$ cat config.mk
export PLATFORM = asap7
export DESIGN_NAME = sr_input_conditioner_flat
export DESIGN_NICKNAME = d
export VERILOG_FILES = /design/src/rtl/sr_cond_pkg.sv /design/src/rtl/sr_input_conditioner_if.sv /design/src/rtl/sr_cond_debounce.sv /design/src/rtl/sr_input_conditioner.sv /design/src/flat_wrapper.sv
export SDC_FILE = /design/constraint.sdc
export NUM_CORES = 1
export LEC_CHECK = 0
export ABC_CLOCK_PERIOD_IN_PS = 380
export BUFFER_PORTS_ARGS = -buffer_cell BUFx4_ASAP7_75t_R
export CORE_UTILIZATION = 53
export CORNER = WC
export CTS_CLUSTER_DIAMETER = 8
export CTS_CLUSTER_SIZE = 16
export DETAILED_ROUTE_END_ITERATION = 10
export GPL_TIMING_DRIVEN = 0
export PLACE_DENSITY_LB_ADDON = 0.12
export SLEW_MARGIN = 20
export SYNTH_ARGS = -nofsm -noshare
export SYNTH_HDL_FRONTEND = slang
export SYNTH_SLANG_ARGS = --single-unit
$ cat constraint.sdc
# times in ps, capacitances in fF
create_clock -name clk -period 380 [get_ports clk]
set_input_delay 95 -clock clk [delete_from_list [all_inputs] [get_ports clk]]
set_output_delay 95 -clock clk [all_outputs]
set_load 5 [all_outputs]
$ cat src/rtl/sr_cond_pkg.sv
// sr_input_conditioner shared types and defaults.
// Optional macro SR_COND_SYNC_EN adds a 2-flop input synchronizer.
package sr_cond_pkg;

    typedef enum logic [1:0] {
        IDLE,
        SET_P,
        RST_P,
        CONFLICT
    } state_t;

    localparam int DB_CYCLES_DEF = 4;
    localparam int PULSE_LEN_DEF = 1;
    localparam int PCNT_W        = 4;

endpackage

$ cat src/rtl/sr_input_conditioner_if.sv
// Raw request inputs and conditioned latch-drive outputs.
// master drives the raw lines, slave is the conditioner.
interface sr_input_conditioner_if;

    logic s_raw;
    logic r_raw;
    logic s_o;
    logic r_o;
    logic q_o;
    logic conflict_o;

    modport master (
        output s_raw, r_raw,
        input  s_o, r_o, q_o, conflict_o
    );

    modport slave (
        input  s_raw, r_raw,
        output s_o, r_o, q_o, conflict_o
    );

endinterface

$ cat src/rtl/sr_cond_debounce.sv
// One-input synchronizer, debouncer and rise detector.
// SR_COND_SYNC_EN selects the 2-flop synchronizer on raw.
module sr_cond_debounce
    import sr_cond_pkg::*;
#(
    parameter int DB_CYCLES = DB_CYCLES_DEF
) (
    input  logic clk,
    input  logic rst_n,
    input  logic raw,
    output logic level,
    output logic rise
);

    localparam int CW = $clog2(DB_CYCLES);
    localparam logic [CW-1:0] CMAX = CW'(DB_CYCLES - 1);

    logic          din;
    logic [CW-1:0] cnt;

`ifdef SR_COND_SYNC_EN
    logic sync1;
    logic sync2;

    // two-flop synchronizer for the asynchronous request line
    always_ff @(posedge clk or negedge rst_n) begin
        if (!rst_n) begin
            sync1 <= 1'b0;
            sync2 <= 1'b0;
        end else begin
            sync1 <= raw;
            sync2 <= sync1;
        end
    end

    assign din = sync2;
`else
    assign din = raw;
`endif

    // level follows din only after DB_CYCLES differing samples; rise marks 0->1
    always_ff @(posedge clk or negedge rst_n) begin
        if (!rst_n) begin
            cnt   <= '0;
            level <= 1'b0;
            rise  <= 1'b0;
        end else if (din == level) begin
            cnt  <= '0;
            rise <= 1'b0;
        end else if (cnt == CMAX) begin
            cnt   <= '0;
            level <= ~level;
            rise  <= ~level;
        end else begin
            cnt  <= cnt + CW'(1);
            rise <= 1'b0;
        end
    end

endmodule

$ cat src/rtl/sr_input_conditioner.sv
// Arbitrates debounced set/reset requests into exclusive pulses.
// Build macro SR_COND_SYNC_EN enables input synchronizers.
module sr_input_conditioner
    import sr_cond_pkg::*;
#(
    parameter int DB_CYCLES = DB_CYCLES_DEF,
    parameter int PULSE_LEN = PULSE_LEN_DEF
) (
    input  logic                   clk,
    input  logic                   rst_n,
    sr_input_conditioner_if.slave  bus
);

    localparam logic [PCNT_W-1:0] PLAST = PCNT_W'(PULSE_LEN - 1);

    logic s_lvl, s_rise;
    logic r_lvl, r_rise;

    state_t            state, state_n;
    logic [PCNT_W-1:0] pcnt, pcnt_n;
    logic              pend_s, pend_s_n;
    logic              pend_r, pend_r_n;
    logic              q, q_n;
    logic              s_q, r_q, c_q;
    logic              last;

    sr_cond_debounce #(.DB_CYCLES(DB_CYCLES)) u_db_s (
        .clk   (clk),
        .rst_n (rst_n),
        .raw   (bus.s_raw),
        .level (s_lvl),
        .rise  (s_rise)
    );

    sr_cond_debounce #(.DB_CYCLES(DB_CYCLES)) u_db_r (
        .clk   (clk),
        .rst_n (rst_n),
        .raw   (bus.r_raw),
        .level (r_lvl),
        .rise  (r_rise)
    );

    assign last = (pcnt == PLAST);

    // next state, pulse timing, pending requests and implied latch state
    always_comb begin
        state_n  = state;
        pcnt_n   = pcnt;
        pend_s_n = pend_s;
        pend_r_n = pend_r;
        q_n      = q;
        unique case (state)
            IDLE: begin
                pcnt_n   = '0;
                pend_s_n = 1'b0;
                pend_r_n = 1'b0;
                if ((s_lvl && r_lvl) || (s_rise && r_rise)) begin
                    state_n = CONFLICT;
                end else if (s_rise) begin
                    state_n = SET_P;
                    q_n     = 1'b1;
                end else if (r_rise) begin
                    state_n = RST_P;
                    q_n     = 1'b0;
                end
            end
            SET_P: begin
                pend_r_n = pend_r | r_rise;
                if (last) begin
                    pcnt_n   = '0;
                    pend_r_n = 1'b0;
                    if ((pend_r | r_rise) && r_lvl && !s_lvl) begin
                        state_n = RST_P;
                        q_n     = 1'b0;
                    end else if (s_lvl && r_lvl) begin
                        state_n = CONFLICT;
                    end else begin
                        state_n = IDLE;
                    end
                end else begin
                    pcnt_n = pcnt + PCNT_W'(1);
                end
            end
            RST_P: begin
                pend_s_n = pend_s | s_rise;
                if (last) begin
                    pcnt_n   = '0;
                    pend_s_n = 1'b0;
                    if ((pend_s | s_rise) && s_lvl && !r_lvl) begin
                        state_n = SET_P;
                        q_n     = 1'b1;
                    end else if (s_lvl && r_lvl) begin
                        state_n = CONFLICT;
                    end else begin
                        state_n = IDLE;
                    end
                end else begin
                    pcnt_n = pcnt + PCNT_W'(1);
                end
            end
            CONFLICT: begin
                pcnt_n = '0;
                if (!s_lvl && !r_lvl) begin
                    state_n = IDLE;
                end
            end
            default: begin
                state_n = IDLE;
            end
        endcase
    end

    // state plus outputs registered from the next state so they align
    always_ff @(posedge clk or negedge rst_n) begin
        if (!rst_n) begin
            state  <= IDLE;
            pcnt   <= '0;
            pend_s <= 1'b0;
            pend_r <= 1'b0;
            q      <= 1'b0;
            s_q    <= 1'b0;
            r_q    <= 1'b0;
            c_q    <= 1'b0;
        end else begin
            state  <= state_n;
            pcnt   <= pcnt_n;
            pend_s <= pend_s_n;
            pend_r <= pend_r_n;
            q      <= q_n;
            s_q    <= (state_n == SET_P);
            r_q    <= (state_n == RST_P);
            c_q    <= (state_n == CONFLICT);
        end
    end

    assign bus.s_o        = s_q;
    assign bus.r_o        = r_q;
    assign bus.q_o        = q;
    assign bus.conflict_o = c_q;

endmodule
$ cat src/flat_wrapper.sv
// flat-port wrapper written by rule: the top's interface ports become plain ports
module sr_input_conditioner_flat import sr_cond_pkg::*;
#(
    parameter int DB_CYCLES = DB_CYCLES_DEF,
    parameter int PULSE_LEN = PULSE_LEN_DEF
)
  (clk, rst_n, bus_s_raw, bus_r_raw, bus_s_o, bus_r_o, bus_q_o, bus_conflict_o);
  sr_input_conditioner_if bus_i ();
  input  logic clk;
  input  logic rst_n;
  input wire logic [$bits(bus_i.s_raw)-1:0] bus_s_raw;
  input wire logic [$bits(bus_i.r_raw)-1:0] bus_r_raw;
  output wire logic [$bits(bus_i.s_o)-1:0] bus_s_o;
  output wire logic [$bits(bus_i.r_o)-1:0] bus_r_o;
  output wire logic [$bits(bus_i.q_o)-1:0] bus_q_o;
  output wire logic [$bits(bus_i.conflict_o)-1:0] bus_conflict_o;
  assign bus_i.s_raw = bus_s_raw;
  assign bus_i.r_raw = bus_r_raw;
  assign bus_s_o = bus_i.s_o;
  assign bus_r_o = bus_i.r_o;
  assign bus_q_o = bus_i.q_o;
  assign bus_conflict_o = bus_i.conflict_o;
  sr_input_conditioner #(.DB_CYCLES(DB_CYCLES), .PULSE_LEN(PULSE_LEN)) u_core (.clk(clk), .rst_n(rst_n), .bus(bus_i));
endmodule
==> impl_summary.md, run 1 <==
Power
The completed layout was analyzed and its total power is about 0.24 mW. The analysis attributes to cell leakage a power of roughly 180 nW. The clock network burns 9.4% of the power. In this run switching power makes up ~39% of total power.

Combinational logic burns between 60% and 70% of the power. IR analysis of the VDD net gives a maximum drop of between 7000 and 8000 uV. The sequential cell fraction of total power is between 20% and 30%. Summed over all nets, the switching power comes to approximately 0.092 mW. The internal power of the cells is roughly 0.14 mW. The ratio of total power to cell area is 12000 nW/um^2.

Layout
Compared with the post-synthesis result, the final layout area differs by 20.3%. For this run, the post-layout net count is 139. At the end of the flow the core is filled with cells to 66.0%. Leaving out fill and tap cells, the most frequent cells in the layout are 20 x DFFASRHQNx1, 20 x TIEHIx1, 10 x INVx1, 9 x BUFx2, 8 x OA21x2.

In the final layout, the share of cells above drive strength 1 is 41.0%. After filler insertion, the fill cell instance count of the layout stands at 160. The finished cells cover around 20 sq um. The repair_antennas step left the layout with diodes totalling 0.

STA
The final-report setup violation count is 0. The final count of hold timing violations is 0. Between clock sinks in the finished design, the worst skew comes to about 7.4 ps. The slack of the critical path is approximately 8.5 ps. The worst pin sits at a relative slew slack of roughly 71%.

The post-route fraction of the period consumed by the critical path is ~98%. For the pin with the worst max-slew slack, the measured transition is roughly 92 ps. The worst hold margin is about 26 ps. Setup repair after global routing left no endpoint under its margin. The number of pins exceeding their max-slew limit in the final report is 0.

For this run, the top clock speed supported by timing is approximately 2700 MHz. The routed design could run at a clock period as short as roughly 370 ps.

Route
After detailed routing, the wire length on M2 is 86 um. Summing over every cut layer, the via total after detailed routing is a little over 900. The detailed-route vias per instance is about 5.4. The first detailed-routing pass took 3 iterations. After detailed routing, the M3 layer carries 109 um of wire. After detailed routing, the number of remaining DRC violations is 0. Dividing the detail-routed wire length by the instance count gives 1.22 um.

The final layout contains routed wiring with a total length of ~210 um. The M4 wirelength from detailed routing is between 10 and 15 um. After the first detailed-routing iteration, the DRC count stood at 10. In this run the remaining antenna-violating nets after routing total 0.

Synth
After technology mapping, the gate count stands at 100. Dividing the synthesized area by the synthesized cell count gives roughly 0.16 sq um. The number of synthesized register bits is 20. For this run, the number of Yosys warnings is 1. The async set-reset flop share out of synthesis is 100%. Counting distinct cell types in the post-synthesis netlist gives 30. Among all flip-flop cells after synthesis, the most frequent one is DFFASRHQNx1.

The total standard cell area after synthesis is around 16 sq um. The share of the Yosys chip area taken by registers is 46.5%.

Place
The number of buffers added on ports is 7. Routability-driven placement finished with a final weighted congestion of between 0.4 and 0.5. The pre-CTS worst setup slack is -8.85 ps. The total half-perimeter wirelength after legalization and detailed placement is ~160 um. The post-placement cell area is around 19 sq um.

Setup path
Along the worst path, the maximum fanout reaches 8. The type of element capturing the critical path is a flip-flop. The cell at the slowest stage of the critical path is DFFASRHQNx1. The worst endpoint data arrival time is 421 ps. The logic depth of the worst setup path including buffers is 6. The family of cells with the greatest summed delay on the critical path is simple AND/OR/NAND/NOR gates. By instance count, the cell type seen most on the critical path is BUFx6f. The cell depth of the worst flop-to-flop path is 6. The worst setup path is launched from a flip-flop. The worst setup path is of the reg -> reg kind. The peak per-stage delay on the critical path is 104 ps.

The data required time at the worst endpoint is 429 ps. The signal on the critical path passes through AND4x1 -> BUFx6f -> AND5x2 -> OA33x2 -> BUFx6f -> OA21x2. The buffering stage count on the worst path with inverters included is 2.

Hold path
The path type of the worst min-delay path is in -> async.

Clocking
The number of clock sinks is 20. The number of buffers on the longest clock path is 2. At the later pin of the worst-skew pair, clock insertion delay measures ~69 ps. The cell sitting at the root of the clock tree is a BUFx2. TritonCTS built the clock tree.

The clock transition at the registers of the reported paths is 54 ps. The H-tree level count is 1. The number of buffers created by CTS is 3.

Outcome
The run finished with clean final reports.

Floorplanning
The effective utilization at floorplan is between 50% and 60%. 8 I/O pins were placed. From left edge to right edge, the die measures about 7.5 um. The core footprint is ~30 sq um. The floorplan row count is 20. The die is about 7.5 um tall. The area of the die is ~57 sq um.

GRT
In the global route stage, M4 resource usage came out at between 1 and 1.5%. The total overflow left after global routing is 0. Entering global routing, the biggest net connects 21 pins. The global-route layer with the greatest usage is M2. In the global route stage, M2 resource usage came out at a little under an eighth. Global routing consumed, on the M3 layer, between 10% and 20% of the routing resources. The first global-routing pass estimated about 380 um of wire. The overall routing resource usage is roughly 5%. The number of global-route vias before repair is slightly above 900.

Job
The count of maximum capacitance violations is 0.
## state kept, by name, indices dropped and copies added, names as in the netlist, 2 cells and up
name / count
u_core.pcnt: 4
u_core.state: 2
u_core.u_db_r.cnt: 2
u_core.u_db_s.cnt: 2
## worst reg2reg max path: stages, from the launching register on
cell         delay (ps)
DFFASRHQNx1         104
AND4x1               55
BUFx6f               33
AND5x2               61
OA33x2               41
BUFx6f               27
OA21x2               31
## Yosys cell counts (2+ instances only)
master,n,area share (%)
OA21x2,8,5.0
NOR3x1,2,2.0
AOI211x1,3,3.2
AND2x2,7,3.8
XOR2x2,5,4.9
OR3x1,3,1.6
NOR2x1,6,3.2
DFFASRHQNx1,20,46
NAND3x1,2,2.0
BUFx2,2,0.89
BUFx6f,3,2.7
OR2x2,3,1.6
AND3x1,5,2.7
OA33x2,2,1.8
XNOR2x2,3,2.9
NAND2x1,2,1.1
INVx1,11,2.9
## logic make-up (layout without fill, tap and decap cells)
kind of cell	after synthesis	in the layout	share of synthesized area (%)
simple gates	34	34	21.9
other cells	1	20	0.268
fa+ha+maj	1	1	0.804
xor+xnor	8	8	7.86
compound gates	19	19	15.6
flops	20	20	46.5
buf+inv	17	32	7.06
## layer usage
metal  part of all wire [%]  vias to the layer above
M7                        0                        -
M3                       51                       35
M4                      5.2                        6
M5                      1.9                        0
M2                       40                      512
M1                        -                      381
M6                        0                        0
## power by group through the flow
stage	clock, mW	combinational [mW]	sequential [mW]
after floorplan	0	0.128	0.0680
after global placement	0	0.144	0.0688
after global routing	0.0240	0.152	0.0687
after CTS	0.0226	0.146	0.0679
after detailed placement	0	0.145	0.0692
final	0.0220	0.145	0.0678
## worst paths after layout
kind | startpoint | endpoint | slack [ps]
worst max-delay path | u_core.pcnt[2]$_DFF_PN0_ | u_core.bus.s_o$_DFF_PN0_ | 8
worst min-delay path | rst_n | u_core.bus.r_o$_DFF_PN0_ | 26
worst max register to register | u_core.pcnt[2]$_DFF_PN0_ | u_core.bus.s_o$_DFF_PN0_ | 8
worst min register to register | u_core.pend_r$_DFFE_PN0P_ | u_core.pend_r$_DFFE_PN0P_ | 114
max in group asynchronous | rst_n | u_core.u_db_r.cnt[0]$_DFF_PN0_ | 323
min in group clk | bus_r_raw | u_core.u_db_r.rise$_DFF_PN0_ | 54
## timing repair
| item | 4_1_cts | 5_1_grt |
|---|---|---|
| resized for setup | 0 | 1 |
| endpoints found under the setup margin | 2 | 2 |
| hold buffers | 0 | 0 |
| setup buffers | 2 | 2 |
| hold endpoints to repair | 0 | 0 |
## per-stage QoR
step / TNS [ps] / instances
floorplan: 0 / 119
global placement: -8.83 / 166
detailed placement: -11.2 / 166
CTS: 0 / 172
global route: 0 / 174
finish: 0 / 174
## layout make-up
| type | instances | area (sq um) | share of cell area [%] |
|---|---|---|---|
| clock inverter | 1 | 0.0729 | 0.371 |
| timing repair buffer | 11 | 1.01 | 5.13 |
| tie | 20 | 0.875 | 4.46 |
| multi-input combinational | 62 | 7.54 | 38.4 |
| clock buffer | 3 | 0.219 | 1.11 |
| buffer | 6 | 0.671 | 3.42 |
| inverter | 11 | 0.496 | 2.53 |
| tap | 40 | 1.17 | 5.94 |
| sequential | 20 | 7.58 | 38.6 |
Power figures use the tool's default switching activity.
==> run 2, diff against run 1 <==
--- a/config.mk
+++ b/config.mk
@@ -6,7 +6,7 @@
 export NUM_CORES = 1
 export LEC_CHECK = 0
 export ABC_CLOCK_PERIOD_IN_PS = 380
-export BUFFER_PORTS_ARGS = -buffer_cell BUFx4_ASAP7_75t_R
+export BUFFER_PORTS_ARGS = -buffer_cell BUFx2_ASAP7_75t_R
 export CORE_UTILIZATION = 53
 export CORNER = WC
 export CTS_CLUSTER_DIAMETER = 8
==> impl_summary.md, run 2 (synthesis results as in run 1) <==
Outcome
The flow ran to the end, and the final reports show no timing, DRC or antenna violations.

Route
The initial DRC count is 8. The wire length on M2 is just under 90 um. The count of TritonRoute iterations in the first routing pass is 2. After detailed routing, the average wire length per cell comes to 1.25 um.

For this run, design rule violations remaining after detail routing come to 0. The M3 wirelength from detailed routing is ~110 um. The number of antenna-violating nets in the routed design is 0. After detailed routing, the total wire length is 216 um. Wire segments on M4 add up to around 12 um in the final route. Using the TritonRoute via totals, the vias-per-cell ratio works out to around 5.5. Detailed routing inserted a total of 948 vias. Signal routing reaches up to M5.

Layout
The final-stage net count is 138. In the layout the commonest cells are 20 x DFFASRHQNx1, 20 x TIEHIx1, 15 x BUFx2, 10 x INVx1, 8 x OA21x2. The utilization after layout is 65.0%. Ranked by flip-flop count, first place goes to u_core.pcnt. Compared with the post-synthesis result, the final layout area differs by 18.6%. After routing the design area is around 19 sq um. The register with the most flip-flops in the layout has 4 of them. The repair_antennas step left the layout with diodes totalling 0.

The share of final-layout standard cells stronger than drive strength 1 is between 40% and 50%.

Setup path
The peak per-stage delay on the critical path is just over 100 ps. The termination of the worst setup path is u_core.bus.s_o$_DFF_PN0_. In this design, the largest share of critical-path delay is due to simple AND/OR/NAND/NOR gates. The critical path is of the reg -> reg type. The maximum fanout encountered on the critical timing path is 8. The worst endpoint data arrival time is 415 ps. The signal on the critical path passes through AND4x1 -> BUFx6f -> AND5x2 -> OA33x2 -> BUFx6f -> OA21x2.

Together, buffers and inverters on the worst path number 2. STA classifies the critical path startpoint as a flip-flop. The cell depth of the worst flop-to-flop path is 6. The data required time at the worst endpoint is around 430 ps.

The endpoint of the worst register-to-register path is u_core.bus.s_o$_DFF_PN0_. The startpoint identified for the worst register-to-register timing path is u_core.pcnt[3]$_DFF_PN0_. Counting buffers and inverters, the worst setup path is 6 cells deep. The most frequent cell on the critical path is BUFx6f. The critical path starts at u_core.pcnt[3]$_DFF_PN0_. The largest individual stage delay along the critical path comes from the cell DFFASRHQNx1.

The type of element capturing the critical path is a flip-flop. The worst reg-to-reg setup slack is around 16 ps.

Clocking
CTS built an H-tree with a depth of 1. TritonCTS built the clock tree. Clock-pin slew was measured on the worst setup and hold paths at between 50 and 60 ps. The insertion delay of the later-clocked pin in the worst-skew pair is between 70 and 80 ps.

The number of hold buffers added after CTS was 0. The number of buffers created by CTS is 3. Counting every sink on the clock net gives 20. The root buffer cell chosen for the clock tree is BUFx2. The longest clock path from root to sink contains 2 buffers.

Power
Per report_power, the combinational group accounts for 61.3% of the total. The ratio of total power to cell area is ~12000 nW/um^2. Registers are responsible for 29.0% of the overall power.

The switching share of total power is about 40%. The leakage power is around 180 nW. Of the total power, the clock network draws under 10%.

The peak ir drop on the vdd network is roughly 8300 uV. The internal power of the cells is around 0.14 mW. In this run the power spent charging and discharging nets is approximately 0.093 mW.

Job
Max-cap violations in this run came to 0.

STA
Final hold analysis gives a worst-case slack of approximately 32 ps. Static timing analysis puts the maximum clock frequency at between 2000 and 3000 MHz. The final-report setup violation count is 0. The worst clock skew is around 8.0 ps. The normalized max-slew margin is about three fifths. The final count of hold timing violations was 0.

Setup repair after global routing left no endpoint under its margin. After layout, the worst path uses around 96% of the clock period. The number of pins exceeding their max-slew limit in the final report is 0. The time the worst path needs with I/O delays and setup is roughly 360 ps.

The setup TNS is 0 ps. The transition time at the pin with the least slew margin is 132 ps.

Place
The post-placement cell area is 18.8 sq um. Buffers placed on the I/O ports in this run total 7. Detailed placement ended at an HPWL of 164 um.

The weighted congestion reported at the end of routability-driven placement is around 0.49.

Floorplanning
After floorplanning, the core was divided into 20 placement rows. The die height is approximately 7.5 um. The area of the die is approximately 57 sq um. The die is 7.55 um wide. The initial utilization of the core area, before any placement, comes to 54.9%. During I/O placement, the number of pins put on the boundary was 8. The core footprint is ~30 sq um.

GRT
Entering global routing, the biggest net connects 21 pins. The number of global-route vias before repair is roughly 950. The remaining global-route overflow is 0. The first-pass GRT wire length is about 390 um. The overall routing resource usage is about 5.1%.

Hold path
The path type of the worst min-delay path is in -> async.
==> run 2: worst min-delay path by stage <==
stage                                                 end  slack [ps]  depth (start not counted)
after floorplan           u_core.bus.conflict_o$_DFF_PN0_          67                          0
after global placement           u_core.pcnt[2]$_DFF_PN0_         107                          2
after detailed placement         u_core.pcnt[2]$_DFF_PN0_         111                          2
after CTS                        u_core.bus.r_o$_DFF_PN0_          32                          1
after global routing             u_core.bus.r_o$_DFF_PN0_          31                          1
final                     u_core.bus.conflict_o$_DFF_PN0_          32                          1
==> run 2: layout make-up <==
cell class / count / area, sq um
buffer: 6 / 0.671
clock buffer: 3 / 0.219
clock inverter: 1 / 0.0729
fill: 168 / 10.4
inverter: 11 / 0.496
multi-input combinational: 62 / 7.54
sequential: 20 / 7.58
tap: 40 / 1.17
tie: 20 / 0.875
timing repair buffer: 10 / 0.729
==> run 2: routing by layer <==
metal  up-vias  GRT usage (%)
M1         379              -
M2         531           11.8
M3          31           9.66
M4           7           1.44
M5           0           2.13
M6           0              0
M7           -              0
==> run 2: power by group through the flow <==
stage                     clock (mW)  combinational [mW]  sequential, mW
after floorplan                    0               0.128          0.0680
after global routing          0.0242               0.150          0.0688
final                         0.0225               0.143          0.0676
after detailed placement           0               0.143          0.0691
after global placement             0               0.142          0.0688
after CTS                     0.0231               0.144          0.0677
==> run 2: per-stage QoR <==
| stage | std cells | power, mW | setup WS (ps) |
|---|---|---|---|
| 2_1_floorplan | 119 | 0.196 | 3.81 |
| 3_3_place_gp | 166 | 0.211 | -7.42 |
| 3_5_place_dp | 166 | 0.212 | -7.05 |
| 4_1_cts | 172 | 0.234 | 2.65 |
| 5_1_grt | 173 | 0.243 | 8.32 |
| 6_report | 173 | 0.233 | 15.9 |
==> run 2: timing repair <==
item                                    4_1_cts  5_1_grt
hold endpoints to repair                      0        0
endpoints found under the setup margin        2        1
resized for setup                             0        1
setup buffers                                 2        1
